This design was run with a modified .lib file in place of the original IHP SG13G2 PDK's. Gate delays, capacitances and power were changed (see the excerpt below), so these are not the results of the original IHP SG13G2. The PDK's .lef, .gds and wire RC files are unchanged.

--- config.mk ---
export PLATFORM = ihp-sg13g2
export DESIGN_NAME = arb_requester
export DESIGN_NICKNAME = d
export VERILOG_FILES = /design/src/rtl/arb_requester.sv
export SDC_FILE = /design/constraint.sdc
export NUM_CORES = 1
export LEC_CHECK = 0
export BUFFER_PORTS_ARGS = -buffer_cell sg13g2_buf_4
export CAP_MARGIN = 20
export CORE_ASPECT_RATIO = 0.7
export CORE_UTILIZATION = 27
export DETAILED_ROUTE_END_ITERATION = 8
export LIB_FILES = /design/modified/sg13g2_stdcell_typ_1p20V_25C.lib
export PLACE_DENSITY = 0.48
export SYNTH_ARGS = -nofsm -noshare
export SYNTH_HDL_FRONTEND = slang
export SYNTH_SLANG_ARGS = --single-unit
export TNS_END_PERCENT = 20
--- constraint.sdc ---
create_clock -name clock -period 1.1 [get_ports clock]
set_clock_uncertainty 0.1 [all_clocks]
set_input_delay 0.11 -clock clock [delete_from_list [all_inputs] [get_ports clock]]
set_output_delay 0.11 -clock clock [all_outputs]
set_load 0.1 [all_outputs]
--- src/rtl/arb_requester.sv ---
// arb_requester
// Client side of a request/grant arbitration handshake. A job of `len` beats
// is accepted from local logic, a request is raised to the arbiter, and once
// the grant arrives the resource is owned for exactly len_q cycles. After the
// request ends (normal completion, grant timeout or grant loss), the block
// sits in a fixed idle holdoff before it accepts another job.
//
// Ports:
//   clock      rising-edge clock
//   reset      asynchronous, active-high reset
//   start      job strobe, sampled only in IDLE
//   len        beat count for the job, sampled with start (0 = ignored)
//   grant      grant from the arbiter (registered, one cycle after req)
//   req        request to the arbiter
//   busy       high in every state except IDLE
//   active     high while owning the resource, one cycle per beat
//   beat       index of the current beat while active, else 0
//   done       one-cycle pulse: burst completed normally
//   timed_out  one-cycle pulse: grant never arrived
//   aborted    one-cycle pulse: grant lost mid-burst
//
// All outputs are registered. They are computed from the next-state values,
// so they line up with the state they describe.
module arb_requester #(
  parameter int unsigned LEN_W   = 4,
  parameter int unsigned TIMEOUT = 8,
  parameter int unsigned HOLDOFF = 2
) (
  input  logic             clock,
  input  logic             reset,
  input  logic             start,
  input  logic [LEN_W-1:0] len,
  input  logic             grant,
  output logic             req,
  output logic             busy,
  output logic             active,
  output logic [LEN_W-1:0] beat,
  output logic             done,
  output logic             timed_out,
  output logic             aborted
);

  localparam int unsigned WAIT_W = (TIMEOUT > 1) ? $clog2(TIMEOUT) : 1;
  localparam int unsigned HOLD_W = (HOLDOFF > 1) ? $clog2(HOLDOFF) : 1;

  localparam logic [WAIT_W-1:0] WAIT_LAST = WAIT_W'(TIMEOUT - 1);
  localparam logic [HOLD_W-1:0] HOLD_LAST = HOLD_W'(HOLDOFF - 1);
  localparam logic [LEN_W-1:0]  BEAT_ONE  = LEN_W'(1);

  typedef enum logic [1:0] {
    S_IDLE,
    S_REQ,
    S_OWN,
    S_HOLD
  } state_t;

  state_t             state, state_n;
  logic [LEN_W-1:0]   len_q, len_q_n;
  logic [LEN_W-1:0]   beat_n;
  logic [WAIT_W-1:0]  wait_cnt, wait_cnt_n;
  logic [HOLD_W-1:0]  hold_cnt, hold_cnt_n;
  logic               req_n, busy_n, active_n;
  logic               done_n, timed_out_n, aborted_n;

  always_ff @(posedge clock or posedge reset) begin
    if (reset) begin
      state     <= S_IDLE;
      len_q     <= '0;
      wait_cnt  <= '0;
      hold_cnt  <= '0;
      req       <= 1'b0;
      busy      <= 1'b0;
      active    <= 1'b0;
      beat      <= '0;
      done      <= 1'b0;
      timed_out <= 1'b0;
      aborted   <= 1'b0;
    end else begin
      state     <= state_n;
      len_q     <= len_q_n;
      wait_cnt  <= wait_cnt_n;
      hold_cnt  <= hold_cnt_n;
      req       <= req_n;
      busy      <= busy_n;
      active    <= active_n;
      beat      <= beat_n;
      done      <= done_n;
      timed_out <= timed_out_n;
      aborted   <= aborted_n;
    end
  end

  always_comb begin
    state_n     = state;
    len_q_n     = len_q;
    wait_cnt_n  = wait_cnt;
    hold_cnt_n  = hold_cnt;
    beat_n      = '0;
    done_n      = 1'b0;
    timed_out_n = 1'b0;
    aborted_n   = 1'b0;

    case (state)
      S_IDLE: begin
        // A zero-length job is dropped silently.
        if (start && (len != '0)) begin
          len_q_n    = len;
          wait_cnt_n = '0;
          state_n    = S_REQ;
        end
      end

      S_REQ: begin
        // A grant on the final waiting edge takes priority over the timeout.
        if (grant) begin
          state_n = S_OWN;
        end else if (wait_cnt == WAIT_LAST) begin
          state_n     = S_HOLD;
          hold_cnt_n  = '0;
          timed_out_n = 1'b1;
        end else begin
          wait_cnt_n = wait_cnt + 1'b1;
        end
      end

      S_OWN: begin
        if (!grant) begin
          state_n    = S_HOLD;
          hold_cnt_n = '0;
          aborted_n  = 1'b1;
        end else if (beat == (len_q - BEAT_ONE)) begin
          state_n    = S_HOLD;
          hold_cnt_n = '0;
          done_n     = 1'b1;
        end else begin
          beat_n = beat + BEAT_ONE;
        end
      end

      S_HOLD: begin
        if (hold_cnt == HOLD_LAST) begin
          state_n = S_IDLE;
        end else begin
          hold_cnt_n = hold_cnt + 1'b1;
        end
      end

      default: state_n = S_IDLE;
    endcase

    req_n    = (state_n == S_REQ) || (state_n == S_OWN);
    busy_n   = (state_n != S_IDLE);
    active_n = (state_n == S_OWN);
  end

endmodule

--- ihp-sg13g2_excerpts/config.mk ---
# Excerpt of ihp-sg13g2/config.mk
# A value set with ?= is a default, which the design's own settings replace.
export DONT_USE_CELLS += \
sg13g2_lgcp_1 \
sg13g2_sighold \
sg13g2_slgcp_1 \
sg13g2_dfrbp_2
export IO_PLACER_V ?= Metal2
export IO_PLACER_H ?= Metal3
export CORE_MARGIN ?= 17.5
export PLACE_DENSITY ?= 0.65
export MIN_ROUTING_LAYER    ?= Metal2
export MAX_ROUTING_LAYER    ?= Metal5
--- ihp-sg13g2_excerpts/tech.lef ---
# Excerpt of ihp-sg13g2/lef/sg13g2_tech.lef
LAYER Metal2
  TYPE ROUTING ;
  DIRECTION VERTICAL ;
  PITCH 0.48 ;
  WIDTH 0.20 ;
END Metal2
LAYER Metal3
  TYPE ROUTING ;
  DIRECTION HORIZONTAL ;
  PITCH 0.42 ;
  WIDTH 0.20 ;
END Metal3
LAYER Metal4
  TYPE ROUTING ;
  DIRECTION VERTICAL ;
  PITCH 0.48 ;
  WIDTH 0.20 ;
END Metal4
LAYER Metal5
  TYPE ROUTING ;
  DIRECTION HORIZONTAL ;
  PITCH 0.42 ;
  WIDTH 0.20 ;
END Metal5
# Excerpt of ihp-sg13g2/lef/sg13g2_stdcell.lef
SITE CoreSite
  CLASS CORE ;
  SIZE 0.48 BY 3.78 ;
END CoreSite
--- ihp-sg13g2_excerpts/setRC.tcl ---
# Excerpt of ihp-sg13g2/setRC.tcl
# kohm/um and pF/um, for estimates until the routed wires are extracted.
set_layer_rc -layer Metal2 -resistance 2.53519E-03 -capacitance 1.69121E-04
set_layer_rc -layer Metal3 -resistance 1.54329E-03 -capacitance 1.82832E-04
set_layer_rc -layer Metal4 -resistance 6.31424E-04 -capacitance 1.66454E-04
set_layer_rc -layer Metal5 -resistance 6.84051E-04 -capacitance 8.57431E-05
set_wire_rc -signal -resistance 2.07259E-03 -capacitance 1.73072E-04
set_wire_rc -clock -resistance 2.48603E-03 -capacitance 1.44812E-04
--- ihp-sg13g2_excerpts/modified/cells.lib ---
/* Modified .lib (not the original IHP SG13G2 values) */
/* An excerpt, not the whole library; the values are the modified ones that the flow read. It holds,
   for a selection of cell families, the type with the most total area after synthesis of run 1. It
   also covers part of the worst setup path after layout of run 1. Delay tables are given for some
   arcs of that path, cut to the rows and columns near its slews and loads. Of an arc's conditions,
   only those that set its delay on the path are kept. Further tables are examples, with their first
   few index points only. Everything else is left out. */
/* /design/modified/sg13g2_stdcell_typ_1p20V_25C.lib (modified) */
library (sg13g2_stdcell_typ_1p20V_25C) {
  delay_model : table_lookup;
  capacitive_load_unit (1,pf);
  leakage_power_unit : "1pW";
  time_unit : "1ns";
  voltage_unit : "1V";
  nom_voltage : 1.2;
  power_lut_template (POWER_7x7ds1) {
    variable_1 : input_transition_time;
    variable_2 : total_output_net_capacitance;
  }
  lu_table_template (TIMING_DELAY_7x7ds1) {
    variable_1 : input_net_transition;
    variable_2 : total_output_net_capacitance;
  }
  power_lut_template (passive_POWER_7x1ds1) {
    variable_1 : input_transition_time;
  }
  cell (sg13g2_a21oi_2) {
    area : 14.5152;
    pin (Y) {
      direction : "output";
      function : "!((A1*A2)+B1)";
      timing () {
        related_pin : "A1";
        timing_sense : negative_unate;
        timing_type : combinational;
        cell_fall (TIMING_DELAY_7x7ds1) {
          index_1 ("0.0186, 0.0966, 0.174");
          index_2 ("0.001, 0.0468");
          values ( \
            "0.0451181, 0.167036", \
            "0.0796549, 0.219575", \
            "0.100832, 0.265611" \
          );
        }
      }
    }
    pin (A1) {
      direction : "input";
      capacitance : 0.00482482;
    }
    pin (A2) {
      direction : "input";
      capacitance : 0.00504663;
    }
    pin (B1) {
      direction : "input";
      capacitance : 0.00468129;
    }
  }
  cell (sg13g2_a221oi_1) {
    area : 14.5152;
    cell_leakage_power : 236.784;
    pin (Y) {
      direction : "output";
      function : "!((A1*A2)+(B1*B2)+C1)";
    }
    pin (A1) {
      direction : "input";
      capacitance : 0.00246224;
    }
    pin (A2) {
      direction : "input";
      capacitance : 0.00249205;
    }
    pin (B1) {
      direction : "input";
      capacitance : 0.00242736;
    }
    pin (B2) {
      direction : "input";
      capacitance : 0.00250709;
    }
    pin (C1) {
      direction : "input";
      capacitance : 0.0023704;
    }
  }
  cell (sg13g2_and2_1) {
    area : 9.072;
    cell_leakage_power : 152.747;
    pin (X) {
      direction : "output";
      function : "(A*B)";
      timing () {
        related_pin : "A";
        timing_sense : positive_unate;
        timing_type : combinational;
        cell_rise (TIMING_DELAY_7x7ds1) {
          index_1 ("0.0186, 0.0966, 0.174");
          index_2 ("0.001, 0.0234");
          values ( \
            "0.0623196, 0.126977", \
            "0.092578, 0.15815", \
            "0.112434, 0.178783" \
          );
        }
      }
    }
    pin (A) {
      direction : "input";
      capacitance : 0.00249171;
    }
    pin (B) {
      direction : "input";
      capacitance : 0.0024854;
    }
  }
  cell (sg13g2_buf_1) {
    area : 7.2576;
    cell_leakage_power : 191.952;
    pin (X) {
      direction : "output";
      function : "A";
      timing () {
        related_pin : "A";
        timing_sense : positive_unate;
        timing_type : combinational;
        cell_rise (TIMING_DELAY_7x7ds1) {
          index_1 ("0.0186, 0.0966");
          index_2 ("0.001, 0.0234");
          values ( \
            "0.0432398, 0.100324", \
            "0.0721876, 0.129828" \
          );
        }
      }
    }
    pin (A) {
      direction : "input";
      capacitance : 0.00190125;
    }
  }
  cell (sg13g2_dfrbpq_1) {
    area : 48.9888;
    cell_leakage_power : 678.986;
    pin (Q) {
      direction : "output";
      function : "IQ";
    }
    pin (CLK) {
      direction : "input";
      capacitance : 0.00271429;
      internal_power () {
        rise_power (passive_POWER_7x1ds1) {
          index_1 ("0.0186, 0.0966");
          values ( \
            "0.0138085, 0.0133256" \
          );
        }
      }
    }
    pin (D) {
      direction : "input";
      capacitance : 0.00139123;
    }
    pin (RESET_B) {
      direction : "input";
      capacitance : 0.00498493;
    }
    ff (IQ,IQN) {
      clear : "RESET_B'";
      clocked_on : "CLK";
      next_state : "D";
    }
  }
  cell (sg13g2_dfrbpq_2) {
    area : 50.8032;
    pin (Q) {
      direction : "output";
      function : "IQ";
      timing () {
        related_pin : "CLK";
        timing_sense : non_unate;
        timing_type : rising_edge;
        cell_rise (TIMING_DELAY_7x7ds1) {
          index_1 ("0.0186, 0.0966, 0.174");
          index_2 ("0.001, 0.0468");
          values ( \
            "0.149056, 0.212928", \
            "0.182475, 0.246339", \
            "0.205336, 0.269186" \
          );
        }
      }
    }
    pin (CLK) {
      direction : "input";
      capacitance : 0.00272348;
    }
    pin (D) {
      direction : "input";
      capacitance : 0.00139481;
    }
    pin (RESET_B) {
      direction : "input";
      capacitance : 0.00502811;
    }
    ff (IQ,IQN) {
      clear : "RESET_B'";
      clocked_on : "CLK";
      next_state : "D";
    }
  }
  cell (sg13g2_inv_1) {
    area : 5.4432;
    cell_leakage_power : 128.527;
    pin (Y) {
      direction : "output";
      function : "!(A)";
      timing () {
        related_pin : "A";
        timing_sense : negative_unate;
        timing_type : combinational;
        cell_rise (TIMING_DELAY_7x7ds1) {
          index_1 ("0.0186, 0.0966");
          index_2 ("0.001, 0.0234");
          values ( \
            "0.0185082, 0.0764072", \
            "0.0358501, 0.114641" \
          );
        }
      }
    }
    pin (A) {
      direction : "input";
      capacitance : 0.00240866;
    }
  }
  cell (sg13g2_mux2_1) {
    area : 18.144;
    cell_leakage_power : 436.02;
    pin (X) {
      direction : "output";
      function : "(!S*A0)+(S*A1)";
      timing () {
        related_pin : "S";
        timing_sense : negative_unate;
        timing_type : combinational;
        when : "(A0 * !A1)";
        cell_fall (TIMING_DELAY_7x7ds1) {
          index_1 ("0.0186, 0.0966, 0.174, 0.3294");
          index_2 ("0.001, 0.0234");
          values ( \
            "0.176031, 0.259949", \
            "0.21843, 0.302256", \
            "0.245448, 0.329124", \
            "0.284203, 0.367999" \
          );
        }
      }
      internal_power () {
        related_pin : "S";
        rise_power (POWER_7x7ds1) {
          index_1 ("0.0186, 0.0966, 0.174");
          index_2 ("0.001, 0.0234");
          values ( \
            "0.00853216, 0.00888993", \
            "0.0084463, 0.00878593", \
            "0.00841698, 0.00869005" \
          );
        }
      }
    }
    pin (A0) {
      direction : "input";
      capacitance : 0.00194638;
    }
    pin (A1) {
      direction : "input";
      capacitance : 0.00201923;
    }
    pin (S) {
      direction : "input";
      capacitance : 0.00353522;
    }
  }
  cell (sg13g2_nand2_1) {
    area : 7.2576;
    cell_leakage_power : 116.181;
    pin (Y) {
      direction : "output";
      function : "!(A*B)";
      timing () {
        related_pin : "A";
        timing_sense : negative_unate;
        timing_type : combinational;
        cell_rise (TIMING_DELAY_7x7ds1) {
          index_1 ("0.0186, 0.0966");
          index_2 ("0.001, 0.0234");
          values ( \
            "0.0197647, 0.0755685", \
            "0.0380239, 0.112676" \
          );
        }
      }
    }
    pin (A) {
      direction : "input";
      capacitance : 0.0023376;
    }
    pin (B) {
      direction : "input";
      capacitance : 0.00241228;
    }
  }
  cell (sg13g2_nor2_1) {
    area : 7.2576;
    cell_leakage_power : 111.117;
    pin (Y) {
      direction : "output";
      function : "!(A+B)";
      timing () {
        related_pin : "A";
        timing_sense : negative_unate;
        timing_type : combinational;
        cell_rise (TIMING_DELAY_7x7ds1) {
          index_1 ("0.0186, 0.0966");
          index_2 ("0.001, 0.0234, 0.039");
          values ( \
            "0.0360752, 0.148709, 0.225919", \
            "0.0564251, 0.175474, 0.252944" \
          );
        }
      }
    }
    pin (A) {
      direction : "input";
      capacitance : 0.00258458;
    }
    pin (B) {
      direction : "input";
      capacitance : 0.0024812;
    }
  }
  cell (sg13g2_o21ai_1) {
    area : 9.072;
    cell_leakage_power : 125.374;
    pin (Y) {
      direction : "output";
      function : "!((A1+A2)*B1)";
      timing () {
        related_pin : "A1";
        timing_sense : negative_unate;
        timing_type : combinational;
        cell_rise (TIMING_DELAY_7x7ds1) {
          index_1 ("0.0186, 0.0966, 0.174");
          index_2 ("0.001, 0.0234");
          values ( \
            "0.0574837, 0.192319", \
            "0.0819995, 0.220188", \
            "0.0979402, 0.244038" \
          );
        }
      }
      internal_power () {
        related_pin : "B1";
        rise_power (POWER_7x7ds1) {
          index_1 ("0.0186, 0.0966");
          index_2 ("0.001, 0.0234");
          values ( \
            "0.00119104, 0.00155222", \
            "0.00108318, 0.00138622" \
          );
        }
      }
    }
    pin (A1) {
      direction : "input";
      capacitance : 0.00300068;
    }
    pin (A2) {
      direction : "input";
      capacitance : 0.00297313;
    }
    pin (B1) {
      direction : "input";
      capacitance : 0.00285657;
    }
  }
  cell (sg13g2_or2_2) {
    area : 10.8864;
    pin (X) {
      direction : "output";
      function : "(A+B)";
      timing () {
        related_pin : "B";
        timing_sense : positive_unate;
        timing_type : combinational;
        cell_rise (TIMING_DELAY_7x7ds1) {
          index_1 ("0.0186, 0.0966");
          index_2 ("0.001, 0.0468");
          values ( \
            "0.0789661, 0.168588", \
            "0.12889, 0.21977" \
          );
        }
      }
    }
    pin (A) {
      direction : "input";
      capacitance : 0.00181751;
    }
    pin (B) {
      direction : "input";
      capacitance : 0.00168989;
    }
  }
  cell (sg13g2_or4_1) {
    area : 14.5152;
    cell_leakage_power : 188.646;
    pin (X) {
      direction : "output";
      function : "(A+B+C+D)";
    }
    pin (A) {
      direction : "input";
      capacitance : 0.00191501;
    }
    pin (B) {
      direction : "input";
      capacitance : 0.00184789;
    }
    pin (C) {
      direction : "input";
      capacitance : 0.00182365;
    }
    pin (D) {
      direction : "input";
      capacitance : 0.00176289;
    }
  }
  cell (sg13g2_xor2_1) {
    area : 14.5152;
    cell_leakage_power : 279.074;
    pin (X) {
      direction : "output";
      function : "(A^B)";
      timing () {
        related_pin : "B";
        timing_sense : positive_unate;
        timing_type : combinational;
        when : "!A";
        cell_rise (TIMING_DELAY_7x7ds1) {
          index_1 ("0.0186, 0.0966");
          index_2 ("0.001, 0.0234, 0.039");
          values ( \
            "0.0965679, 0.262318, 0.37696", \
            "0.136967, 0.305518, 0.421132" \
          );
        }
      }
    }
    pin (A) {
      direction : "input";
      capacitance : 0.00511329;
    }
    pin (B) {
      direction : "input";
      capacitance : 0.00457069;
    }
  }
}
# results with the modified .lib
## Use of the excerpt's cells after synthesis of run 1

Instances and area:

| cell | count | area of all instances (um2) |
|---|---|---|
| dfrbpq_1 | 20 | 979.8 |
| mux2_1 | 5 | 90.7 |
| o21ai_1 | 10 | 90.7 |
| nor2_1 | 10 | 72.6 |
| xor2_1 | 4 | 58.1 |
| nand2_1 | 7 | 50.8 |
| a221oi_1 | 2 | 29.0 |
| and2_1 | 3 | 27.2 |
| inv_1 | 4 | 21.8 |
| a21oi_2 | 1 | 14.5 |
| buf_1 | 2 | 14.5 |
| or4_1 | 1 | 14.5 |
| or2_2 | 1 | 10.9 |
| types not in the excerpt (11) | 23 | 226.8 |
| all cells | 93 | 1701.9 |

## Slew, load and delay along the final worst setup path of run 1

Extracted parasitics: loads include the wires, and delays are computed at the effective capacitance, not at the whole load.

- Path kind: register to register
- Clock arrival at the launching flip-flop: 0.1535 ns

Arc by arc:

| cell | timing arc | transitions | input wire delay (ns) | input slew (ns) | fanout | load capacitance (pF) | cell delay (ns) |
|---|---|---|---|---|---|---|---|
| dfrbpq_2 | CLK->Q | rise->rise | 0.0000 | 0.0330 | 2 | 0.0122 | 0.1708 |
| xor2_1 | B->X | rise->rise | 0.0002 | 0.0343 | 2 | 0.0078 | 0.1552 |
| mux2_1 | S->X | rise->fall | 0.0000 | 0.1153 | 1 | 0.0055 | 0.2418 |
| a21oi_2 | A1->Y | fall->rise | 0.0000 | 0.0523 | 3 | 0.0106 | 0.1030 |
| or2_2 | B->X | rise->rise | 0.0001 | 0.0886 | 2 | 0.0103 | 0.1421 |
| a21oi_2 | A1->Y | rise->fall | 0.0001 | 0.0500 | 1 | 0.0037 | 0.0667 |

- Arrival time: 1.0335 ns
- Required time: 1.0513 ns
- Setup slack: 0.0178 ns

# results with the modified .lib
==> metrics.yaml, run 1 <==
pwr:
  leakage_nw: 283
  clockPowerShare: 0.101
  power.net_switching_mw: 0.858
  intPower_mw: 2.14
  vdd_drop_max_mv: 6.28
  power_per_cell_area_nw_per_um2: 1390
  post-layout-total-power_mw: 3.00
  flop_pwr_share: 0.595
  comb_power_share: 0.303
  netSwitchingFraction: 0.286
drt:
  drc_errors: 0
  post_drt_wl_per_cell_um: 23.1
  drt_iter0_drc: 33
  wl_um: 3020
  drtPass1Iterations: 3
  antenna_left: 0
  dr_total_vias: 763
  routed_via_density: 5.82
floorplan:
  die_width_um: 130
  ios: 18
  fp.dieH_um: 101
  core.rowCount: 17
  tap-cell-count: 0
  initial_utilization: 0.280
  coreArea_um2: 6080
  die_area_um2: 13200
setup_path:
  maximum_net_fanout_on_the_critical_path: 3
  cp_cell_sequence: "xor2_1 -> mux2_1 -> a21oi_2 -> or2_2 -> a21oi_2"
  arrival_ps: 1030
  worstSetupStartpoint: "beat[3]$_DFF_PP0_"
  cp_num_cells: 5
  endpoint_kind: "flop"
  timing.critical_path.mode_cell: "sg13g2_a21oi_2"
  worst-path-buf-inv: 0
  timing.critical_path.required_ps: 1050
  timing.critical_path.from_type: "flop"
  worst-r2r-cell-count: 5
  endpoint_of_the_most_critical_register_to_register_path: "state[0]$_DFF_PP0_"
  start_to_end_type_of_the_worst_setup_path: "flop to flop"
  worstReg2RegStart: "beat[3]$_DFF_PP0_"
  cp_top_family: "multiplexers"
  delay_of_the_slowest_cell_on_the_worst_path_ps: 240
  r2r_slack_ps: 20
  slowest_library_cell_on_the_worst_path: "sg13g2_mux2_1"
cts:
  cts_hold_repair.buffers: 0
  cts_htree_levels: 2
  tritoncts.num_buffers: 5
  tritoncts: "built"
  cell_chosen_for_the_clock_root: "sg13g2_buf_4"
  clkLatencyLatePin_ps: 160
  clk_path_buf_depth: 2
  clkTransAtPathRegs_ps: 40
  cts.sinks: 20
sta:
  setup-tns-final_ps: 0
  slew_violations: 0
  max_freq_ghz: 0.924
  final_setup_fails: 0
  worst-slew-pin-transition_ps: 202
  final_hold_viol_count: 0
  layout_worst_path_cycle_share: 0.984
  finalWorstPathRequiredPeriod_ps: 1080
  slew_headroom: 0.920
  rsz0062_at_grt: "true"
  fanout_violations: 0
synthesis:
  synth_area_um2: 1700
  ys_warns: 1
  yosysTopAreaCellShare: 0.576
  synthDistinctLibCells: 24
  postSynthRegisterBits: 20
  synth.yosys.seq_area_share: 0.576
  simple_gate_fraction_of_synth_area: 0.198
  synth_area_per_cell_um2: 18.3
  synth_compound_gate_area_share: 0.109
  mappedNetlistNets: 101
  combinational_family_with_the_most_area_after_synthesis: "simple AND/OR/NAND/NOR gates"
  synth.top_cells.by_area: "sg13g2_dfrbpq_1, sg13g2_mux2_1, sg13g2_o21ai_1, sg13g2_nor2_1, sg13g2_xor2_1"
  yosysTopAreaCell: "sg13g2_dfrbpq_1"
  synth.area.mux_share: 0.0533
  synthXorXnorAreaFrac: 0.0426
  postSynthCellCount: 93
hold_path:
  hold_end: "len_q[2]$_DFFE_PP0P_"
  min_path_cells: 2
  worst_hold_startpoint: "len[2]"
  hold_path.class: "input port to flop"
global_route:
  grt_antenna_before_repair: 0
  grt_pass1_wl_um: 5030
  gr-total-overflow: 0
  grt_usage: 0.0343
  pin_count_of_the_biggest_net_entering_global_routing: 9
  grt_pass1_vias: 797
final_layout:
  multi_input_area_um2: 706
  fillerInstances: 404
  layout.cell_area.non_filler_um2: 2170
  syn2layout_area_growth_pct: 27.4
  n_antenna_cell: 0
  layout.nets: 138
  instances_no_fill: 131
  sequential_cell_area_um2: 987
  layout-drive-gt1-share: 0.267
  utilization: 0.357
placed_design:
  gp_routability_congestion: 0.464
  cell_count_post_placement: 119
  post-dp-hpwl_um: 2390
  io_buffers: 17
  placed_cell_area_um2: 2030
job:
  maxCapViolations: 0
run_status:
  outcome: "finished clean"
kinds of logic (layout without fill, tap and decap cells):
group                  Yosys count  in the layout
AO/OA/AOI/OAI                   18             18
multiplexers                     5              5
buffers and inverters            6             44
XOR/XNOR                         5              5
AND/OR/NAND/NOR                 39             39
flip-flops                      20             20
cell type report:
type                       count  area share
clock buffer                   8      0.0435
inverter                       4      0.0100
multi-input combinational     67       0.326
sequential                    20       0.455
timing repair buffer          32       0.166
power groups by stage:
| stage | clock network, mW | logic, mW | registers, mW |
|---|---|---|---|
| after detailed placement | 0 | 0.885 | 1.80 |
| after CTS | 0.317 | 0.896 | 1.79 |
| after global routing | 0.355 | 1.00 | 1.82 |
| after global placement | 0 | 0.883 | 1.80 |
| final | 0.304 | 0.911 | 1.79 |
| after floorplan | 0 | 0.378 | 2.06 |
what timing repair did:
item                                   4_1_cts  5_1_grt
setup endpoints to repair                    4        9
endpoints found under the hold margin        0        0
pin swaps                                    3        7
resized for setup                            0        5
setup buffers                                1        3
worst register-to-register path: stages, from the launching register on:
cell and delay [ps]:
sg13g2_dfrbpq_2 170, sg13g2_xor2_1 160, sg13g2_mux2_1 240, sg13g2_a21oi_2 100, sg13g2_or2_2 140, sg13g2_a21oi_2 70
metrics by stage:
stage	setup slack (ps)	hold WS (ps)
floorplan	-125	141
finish	17.8	59.7
global route	-44.2	44.5
CTS	-5.98	52.2
global placement	22.2	161
detailed placement	-10.1	161
Yosys cell counts:
library cell	count
sg13g2_and3_1	1
sg13g2_nand2_1	7
sg13g2_a21o_1	1
sg13g2_xnor2_1	1
sg13g2_nor3_1	2
sg13g2_mux2_1	5
sg13g2_a221oi_1	2
sg13g2_nand2b_1	2
sg13g2_dfrbpq_1	20
sg13g2_or4_1	1
sg13g2_or2_2	1
sg13g2_nor2_1	10
sg13g2_buf_1	2
sg13g2_nor4_1	1
sg13g2_xor2_1	4
sg13g2_nand4_1	1
sg13g2_a21oi_2	1
sg13g2_a21oi_1	3
sg13g2_nand3_1	4
sg13g2_a22oi_1	1
sg13g2_nor2b_1	6
sg13g2_inv_1	4
sg13g2_and2_1	3
sg13g2_o21ai_1	10
how the worst max path moves through the flow:
| stage | to |
|---|---|
| after floorplan | state[0]$_DFF_PP0_ |
| after global placement | req$_DFF_PP0_ |
| after detailed placement | req$_DFF_PP0_ |
| after CTS | req$_DFF_PP0_ |
| after global routing | beat[3]$_DFF_PP0_ |
| final | state[0]$_DFF_PP0_ |
state kept, by name, summed over array words and instances, names as in the netlist:
name,cells
aborted,1
active,1
beat,4
busy,1
done,1
hold_cnt,1
len_q,4
req,1
state,2
timed_out,1
wait_cnt,3
layout by cell type, fill, tap and decap left out, types with 2 or more instances in the layout:
master,count
sg13g2_a21oi_1,2
sg13g2_nor3_1,2
sg13g2_nor2_2,4
sg13g2_buf_2,2
sg13g2_nand3_1,4
sg13g2_nand2b_1,2
sg13g2_a221oi_1,2
sg13g2_dfrbpq_1,16
sg13g2_a21oi_2,2
sg13g2_mux2_1,5
sg13g2_nor2b_1,6
sg13g2_buf_1,16
sg13g2_o21ai_1,10
sg13g2_nor2_1,6
sg13g2_buf_4,22
sg13g2_inv_1,4
sg13g2_nand2_1,7
sg13g2_xor2_1,4
sg13g2_and2_1,3
sg13g2_dfrbpq_2,4
per-layer routing:
metal / up-vias / track usage / wire, um
Metal1: 414 / - / -
Metal2: 347 / 0.0819 / 1520
Metal3: 2 / 0.0583 / 1490
Metal4: 0 / 0 / 3
Metal5: - / 0 / 0
No activity file was read; power rests on OpenSTA's default activity.
==> run 2: changes to the inputs <==
--- a/config.mk
+++ b/config.mk
@@ -11,7 +11,7 @@
 export CORE_UTILIZATION = 27
 export DETAILED_ROUTE_END_ITERATION = 8
 export LIB_FILES = /design/modified/sg13g2_stdcell_typ_1p20V_25C.lib
-export PLACE_DENSITY = 0.48
+export PLACE_DENSITY_LB_ADDON = 0.25
 export SYNTH_ARGS = -nofsm -noshare
 export SYNTH_HDL_FRONTEND = slang
 export SYNTH_SLANG_ARGS = --single-unit
# results with the modified .lib
==> run 2 against run 1 <==
  * The flow now finishes with violations (negative setup slack)
  * Final area increased by 0.42%
  * Flip-flop and latch count unchanged
  * Worst setup slack got worse by 29 ps
  * Via count decreased by 1.6%
  * Die area unchanged
==> metrics.yaml, run 2 (synthesis gave the netlist of run 1 again) <==
final_layout:
  utilization: 0.358
  layout_common_cells: "sg13g2_buf_4, sg13g2_dfrbpq_1, sg13g2_buf_1, sg13g2_o21ai_1, sg13g2_nand2_1"
  layout.nets: 138
  layout-drive-gt1-share: 0.267
  largest_registers_ranked_by_flip_flop_count: "beat: 4 flops, len_q: 4 flops, wait_cnt: 3 flops"
  n_antenna_cell: 0
  syn2layout_area_growth_pct: 27.9
  final_common_cell: "sg13g2_buf_4"
setup_path:
  cp_cell_sequence: "xor2_1 -> mux2_1 -> a21oi_2 -> o21ai_1 -> buf_2 -> nor2_2"
  endpoint_kind: "flop"
  worst-r2r-cell-count: 6
  endpoint_of_the_most_critical_register_to_register_path: "beat[1]$_DFF_PP0_"
  start_to_end_type_of_the_worst_setup_path: "flop to flop"
  maximum_net_fanout_on_the_critical_path: 4
  timing.critical_path.from_type: "flop"
  delay_of_the_slowest_cell_on_the_worst_path_ps: 250
  arrival_ps: 1060
  worstReg2RegStart: "beat[3]$_DFF_PP0_"
  slowest_library_cell_on_the_worst_path: "sg13g2_mux2_1"
  timing.critical_path.required_ps: 1050
  r2r_slack_ps: -10
run_status:
  outcome: "finished with violations"
  violations_in_the_final_reports: "negative setup slack"
drt:
  wl_um: 3120
  drc_errors: 0
  drt_iter0_drc: 42
  routed_via_density: 5.73
  dr_total_vias: 751
  antenna_left: 0
  drtPass1Iterations: 2
  post_drt_wl_per_cell_um: 23.8
floorplan:
  coreArea_um2: 6080
  tap-cell-count: 0
  ios: 18
  initial_utilization: 0.280
  fp.dieH_um: 101
  die_width_um: 130
  die_area_um2: 13200
  core.rowCount: 17
sta:
  slew_violations: 0
  fanout_violations: 0
  finalWorstPathRequiredPeriod_ps: 1110
  fin_hold_ws_ps: 61.0
  rsz0062_at_grt: "true"
  finalWorstSetupSlack_ps: -11.3
  slew_headroom: 0.918
  final_hold_viol_count: 0
  layout_worst_path_cycle_share: 1.01
  worst-slew-pin-transition_ps: 206
  max_freq_ghz: 0.900
  final_setup_fails: 3
hold_path:
  hold_end: "len_q[3]$_DFFE_PP0P_"
  min_path_cells: 2
  hold_path.class: "input port to flop"
  worst_hold_startpoint: "len[3]"
placed_design:
  post-dp-hpwl_um: 2360
  gp_routability_congestion: 0.483
  io_buffers: 17
job:
  maxCapViolations: 0
global_route:
  pin_count_of_the_biggest_net_entering_global_routing: 9
  grt_pass1_wl_um: 5080
  grt_pass1_vias: 808
  grt_usage: 0.0352
  gr-total-overflow: 0
  grt_antenna_before_repair: 0
pwr:
  post-layout-total-power_mw: 3.01
  comb_power_share: 0.302
  vdd_drop_max_mv: 12.3
  flop_pwr_share: 0.598
  clockPowerShare: 0.100
  intPower_mw: 2.14
  power.net_switching_mw: 0.865
  leakage_nw: 280
  power_per_cell_area_nw_per_um2: 1380
  netSwitchingFraction: 0.288
cts:
  cell_chosen_for_the_clock_root: "sg13g2_buf_4"
  clkTransAtPathRegs_ps: 30
  tritoncts.num_buffers: 5
  cts_htree_levels: 2
  cts.sinks: 20
  clkLatencyLatePin_ps: 160
  clk_path_buf_depth: 2
  tritoncts: "built"
==> run 2: worst max-delay path by stage <==
stage	startpoint	end	slack [ps]	cells past startpoint
floorplan	beat[3]$_DFF_PP0_	state[0]$_DFF_PP0_	-130	5
global placement	beat[3]$_DFF_PP0_	req$_DFF_PP0_	5	5
detailed placement	beat[3]$_DFF_PP0_	req$_DFF_PP0_	-40	5
CTS	beat[3]$_DFF_PP0_	beat[1]$_DFF_PP0_	-20	6
global route	beat[3]$_DFF_PP0_	beat[1]$_DFF_PP0_	-90	6
finish	beat[3]$_DFF_PP0_	beat[1]$_DFF_PP0_	-10	6
==> run 2: power by group through the flow <==
stage	Clock, mW	Combinational, mW	Sequential (mW)
floorplan	0	0.378	2.06
global placement	0	0.866	1.80
detailed placement	0	0.868	1.81
CTS	0.310	0.885	1.80
global route	0.339	1.00	1.83
finish	0.300	0.907	1.80
==> run 2: final cells by class <==
class	count	area [um^2]
multi-input cells	67	717
inverters	4	21.8
fillers	406	3900
clock buffers	8	94.3
repair buffers	32	359
flip-flops and latches	20	985
==> run 2: metal layers <==
metal | vias to the layer above | part of all wire | wire [um] | track usage
Metal1 | 411 | - | - | -
Metal2 | 338 | 0.51 | 1590 | 0.0833
Metal3 | 2 | 0.49 | 1530 | 0.0604
Metal4 | 0 | 0.00032 | 1 | 0
Metal5 | - | 0 | 0 | 0
==> run 2: what timing repair did <==
item	in CTS	in global routing
setup buffers	2	4
cloned	0	0
endpoints found under the setup margin	7	11
pin swaps	1	8
resized for setup	1	5
hold buffers	0	0
==> run 2: worst max-delay path: cells and delay by family, from the launching register on <==
kind,cells,cell delay [ps]
AOI/OAI and AO/OA,2,180
xor gates and xnor gates,1,160
muxes,1,250
DFF,1,180
buffers and inverters,1,100
and+or+nand+nor,1,40
==> run 2: stage by stage <==
| step | instance area (um^2) | setup WS, ps | instances | setup TNS (ps) |
|---|---|---|---|---|
| finish | 2180 | -11.3 | 131 | -30.1 |
| global placement | 2010 | 5.39 | 117 | 0 |
| floorplan | 1710 | -125 | 93 | -809 |
| detailed placement | 2010 | -43.9 | 117 | -91.1 |
| global route | 2180 | -91.3 | 131 | -566 |
| CTS | 2120 | -21.4 | 127 | -47.4 |
==> run 3: changes to the inputs <==
--- a/config.mk
+++ b/config.mk
@@ -5,6 +5,7 @@
 export SDC_FILE = /design/constraint.sdc
 export NUM_CORES = 1
 export LEC_CHECK = 0
+export ABC_AREA = 1
 export BUFFER_PORTS_ARGS = -buffer_cell sg13g2_buf_4
 export CAP_MARGIN = 20
 export CORE_ASPECT_RATIO = 0.7
@@ -12,6 +13,7 @@
 export DETAILED_ROUTE_END_ITERATION = 8
 export LIB_FILES = /design/modified/sg13g2_stdcell_typ_1p20V_25C.lib
 export PLACE_DENSITY_LB_ADDON = 0.25
+export RECOVER_POWER = 100
 export SYNTH_ARGS = -nofsm -noshare
 export SYNTH_HDL_FRONTEND = slang
 export SYNTH_SLANG_ARGS = --single-unit
# results with the modified .lib
==> run 3 against run 2 <==
  * Largest power group unchanged
  * Worst setup slack better by 140 ps
  * First-iteration DRC count down 9.5%
  * Count of clock-buffer cells in the layout down 3
  * Clock power down 7.3%
  * Utilization down 2.3 points
  * The run now ends clean
  * Maximum frequency up 14%
  * Total power down 5.8%
==> metrics.yaml, run 3 <==
setup_path:
  endpoint_kind: "flop"
  slowest_library_cell_on_the_worst_path: "sg13g2_dlygate4sd3_1"
  timing.critical_path.from_type: "input port"
  endpoint_of_the_most_critical_register_to_register_path: "hold_cnt$_DFFE_PP0P_"
  start_to_end_type_of_the_worst_setup_path: "input port to flop"
  timing.critical_path.mode_cell: "sg13g2_nand3_1"
  worst-path-buf-inv: 4
  cp_top_family: "buffers and inverters"
  delay_of_the_slowest_cell_on_the_worst_path_ps: 300
  maximum_net_fanout_on_the_critical_path: 4
  worst-r2r-cell-count: 11
  r2r_slack_ps: 150
  arrival_ps: 930
  cp_cell_sequence: "dlygate4sd3_1 -> buf_4 -> inv_1 -> nand4_1 -> nand3_1 -> nand2_1 -> nand2_2 -> inv_2 -> nand3_1 -> o21ai_1"
  worstReg2RegStart: "len_q[1]$_DFFE_PP0P_"
  timing.critical_path.required_ps: 1050
sta:
  layout_worst_path_cycle_share: 0.887
  worst-slew-pin-transition_ps: 372
  slew_headroom: 0.852
  rsz0062_at_grt: "false"
  fanout_violations: 0
  slew_violations: 0
  max_freq_ghz: 1.02
  fin_hold_ws_ps: 8.74
  finalWorstPathRequiredPeriod_ps: 976
  final_hold_viol_count: 0
  setup-tns-final_ps: 0
  final_setup_fails: 0
pwr:
  leakage_nw: 296
  power_per_cell_area_nw_per_um2: 1330
  clockPowerShare: 0.098
  netSwitchingFraction: 0.307
  comb_power_share: 0.283
  intPower_mw: 1.96
  flop_pwr_share: 0.619
  vdd_drop_max_mv: 8.56
  post-layout-total-power_mw: 2.83
  power.net_switching_mw: 0.870
cts:
  clkTransAtPathRegs_ps: 40
  cell_chosen_for_the_clock_root: "sg13g2_buf_4"
  tritoncts: "built"
  cts_htree_levels: 2
  tritoncts.num_buffers: 5
  cts.sinks: 20
  clkLatencyLatePin_ps: 160
  clk_path_buf_depth: 2
job:
  maxCapViolations: 0
synthesis:
  synth.yosys.seq_area_share: 0.527
  ys_warns: 1
  yosysTopAreaCell: "sg13g2_dfrbpq_1"
  post-synth-top-count-cell: "sg13g2_nand2_1"
  mappedNetlistNets: 135
  synthDistinctLibCells: 17
  yosysTopAreaCellShare: 0.527
  synth_area_um2: 1860
  postSynthCellCount: 127
  postSynthRegisterBits: 20
  yosys-top-cells-count: "sg13g2_nand2_1, sg13g2_dfrbpq_1, sg13g2_nor2_1, sg13g2_inv_1, sg13g2_o21ai_1"
  synth.top_cells.by_area: "sg13g2_dfrbpq_1, sg13g2_nand2_1, sg13g2_nor2_1, sg13g2_nand2_2, sg13g2_o21ai_1"
  synth-main-ff-cell: "sg13g2_dfrbpq_1"
  synth_area_per_cell_um2: 14.6
floorplan:
  coreArea_um2: 6350
  fp.dieH_um: 104
  die_area_um2: 14000
  tap-cell-count: 0
  core.rowCount: 17
  initial_utilization: 0.293
  die_width_um: 134
  ios: 18
drt:
  wl_um: 3210
  post_drt_wl_per_cell_um: 20.9
  drt_iter0_drc: 38
  routed_via_density: 5.43
  antenna_left: 0
  drtPass1Iterations: 3
  drc_errors: 0
  dr_total_vias: 831
placed_design:
  io_buffers: 17
  post-dp-hpwl_um: 2520
  gp_routability_congestion: 0.478
global_route:
  grt_pass1_wl_um: 5280
  pin_count_of_the_biggest_net_entering_global_routing: 9
  gr-total-overflow: 0
  grt_pass1_vias: 883
  grt_usage: 0.0349
  grt_antenna_before_repair: 0
hold_path:
  worst_hold_startpoint: "len[3]"
  hold_path.class: "input port to flop"
  min_path_cells: 3
  hold_end: "len_q[3]$_DFFE_PP0P_"
final_layout:
  layout.nets: 163
  final_common_cell: "sg13g2_nand2_1"
  layout_common_cells: "sg13g2_nand2_1, sg13g2_dfrbpq_1, sg13g2_nor2_1, sg13g2_inv_1, sg13g2_buf_1"
  multi_input_area_um2: 729
  fillerInstances: 440
  layout-drive-gt1-share: 0.176
  largest_registers_ranked_by_flip_flop_count: "beat: 4 flops, len_q: 4 flops, wait_cnt: 3 flops"
  n_antenna_cell: 0
  sequential_cell_area_um2: 980
  syn2layout_area_growth_pct: 14.7
run_status:
  outcome: "finished clean"
## run 3: what timing repair did
item | in CTS | in global routing
hold buffers | 1 | 1
setup buffers | 0 | 0
resized for setup | 0 | 0
endpoints found under the hold margin | 2 | 1
## run 3: area by class of cell
| class | count | area share |
|---|---|---|
| repair buffers | 22 | 0.107 |
| clock buffers | 5 | 0.0340 |
| inverters | 21 | 0.0578 |
| multi-input cells | 85 | 0.342 |
| flip-flops and latches | 20 | 0.459 |
## run 3: worst max-delay path by stage
stage	from	end	cells after the start
floorplan	beat[1]$_DFF_PP0_	hold_cnt$_DFFE_PP0P_	11
global placement	state[1]$_DFF_PP0_	wait_cnt[0]$_DFFE_PP0P_	7
detailed placement	state[1]$_DFF_PP0_	wait_cnt[0]$_DFFE_PP0P_	7
CTS	state[1]$_DFF_PP0_	wait_cnt[0]$_DFFE_PP0P_	7
global route	len[0]	wait_cnt[0]$_DFFE_PP0P_	10
finish	len[0]	wait_cnt[0]$_DFFE_PP0P_	10
## run 3: power groups by stage
stage / Combinational (mW) / Sequential, mW / Clock, mW
final: 0.801 / 1.75 / 0.278
after global routing: 0.895 / 1.77 / 0.320
after CTS: 0.861 / 1.76 / 0.291
after detailed placement: 0.856 / 1.77 / 0
after global placement: 0.845 / 1.76 / 0
after floorplan: 0.412 / 1.99 / 0
## run 3: per-layer routing
metal   vias up  track usage  wire (um)
Metal2      366       0.0847       1620
Metal3        4       0.0578       1570
Metal5        -            0          0
Metal4        0            0         14
Metal1      461            -          -
## run 3: cells by family (layout without fill, tap and decap cells)
logic type,after synthesis,count (layout),synth area share
AOI/OAI and AO/OA,12,12,0.0585
xor gates and xnor gates,1,1,0.00780
buffers and inverters,22,48,0.0712
DFF,20,20,0.527
and+or+nand+nor,72,72,0.336
## run 3: worst min-delay path: stages
cell            delay [ps]
sg13g2_buf_4            50
sg13g2_inv_1            40
sg13g2_o21ai_1          50
## run 3: stage by stage
stage | utilization | instances | setup WS, ps | area, um^2
final | 0.336 | 153 | 124 | 2130
after global routing | 0.336 | 153 | 34.2 | 2130
after CTS | 0.348 | 152 | 173 | 2210
after floorplan | - | 127 | 9.46 | 1860
after global placement | 0.334 | 146 | 191 | 2120
after detailed placement | 0.334 | 146 | 181 | 2120
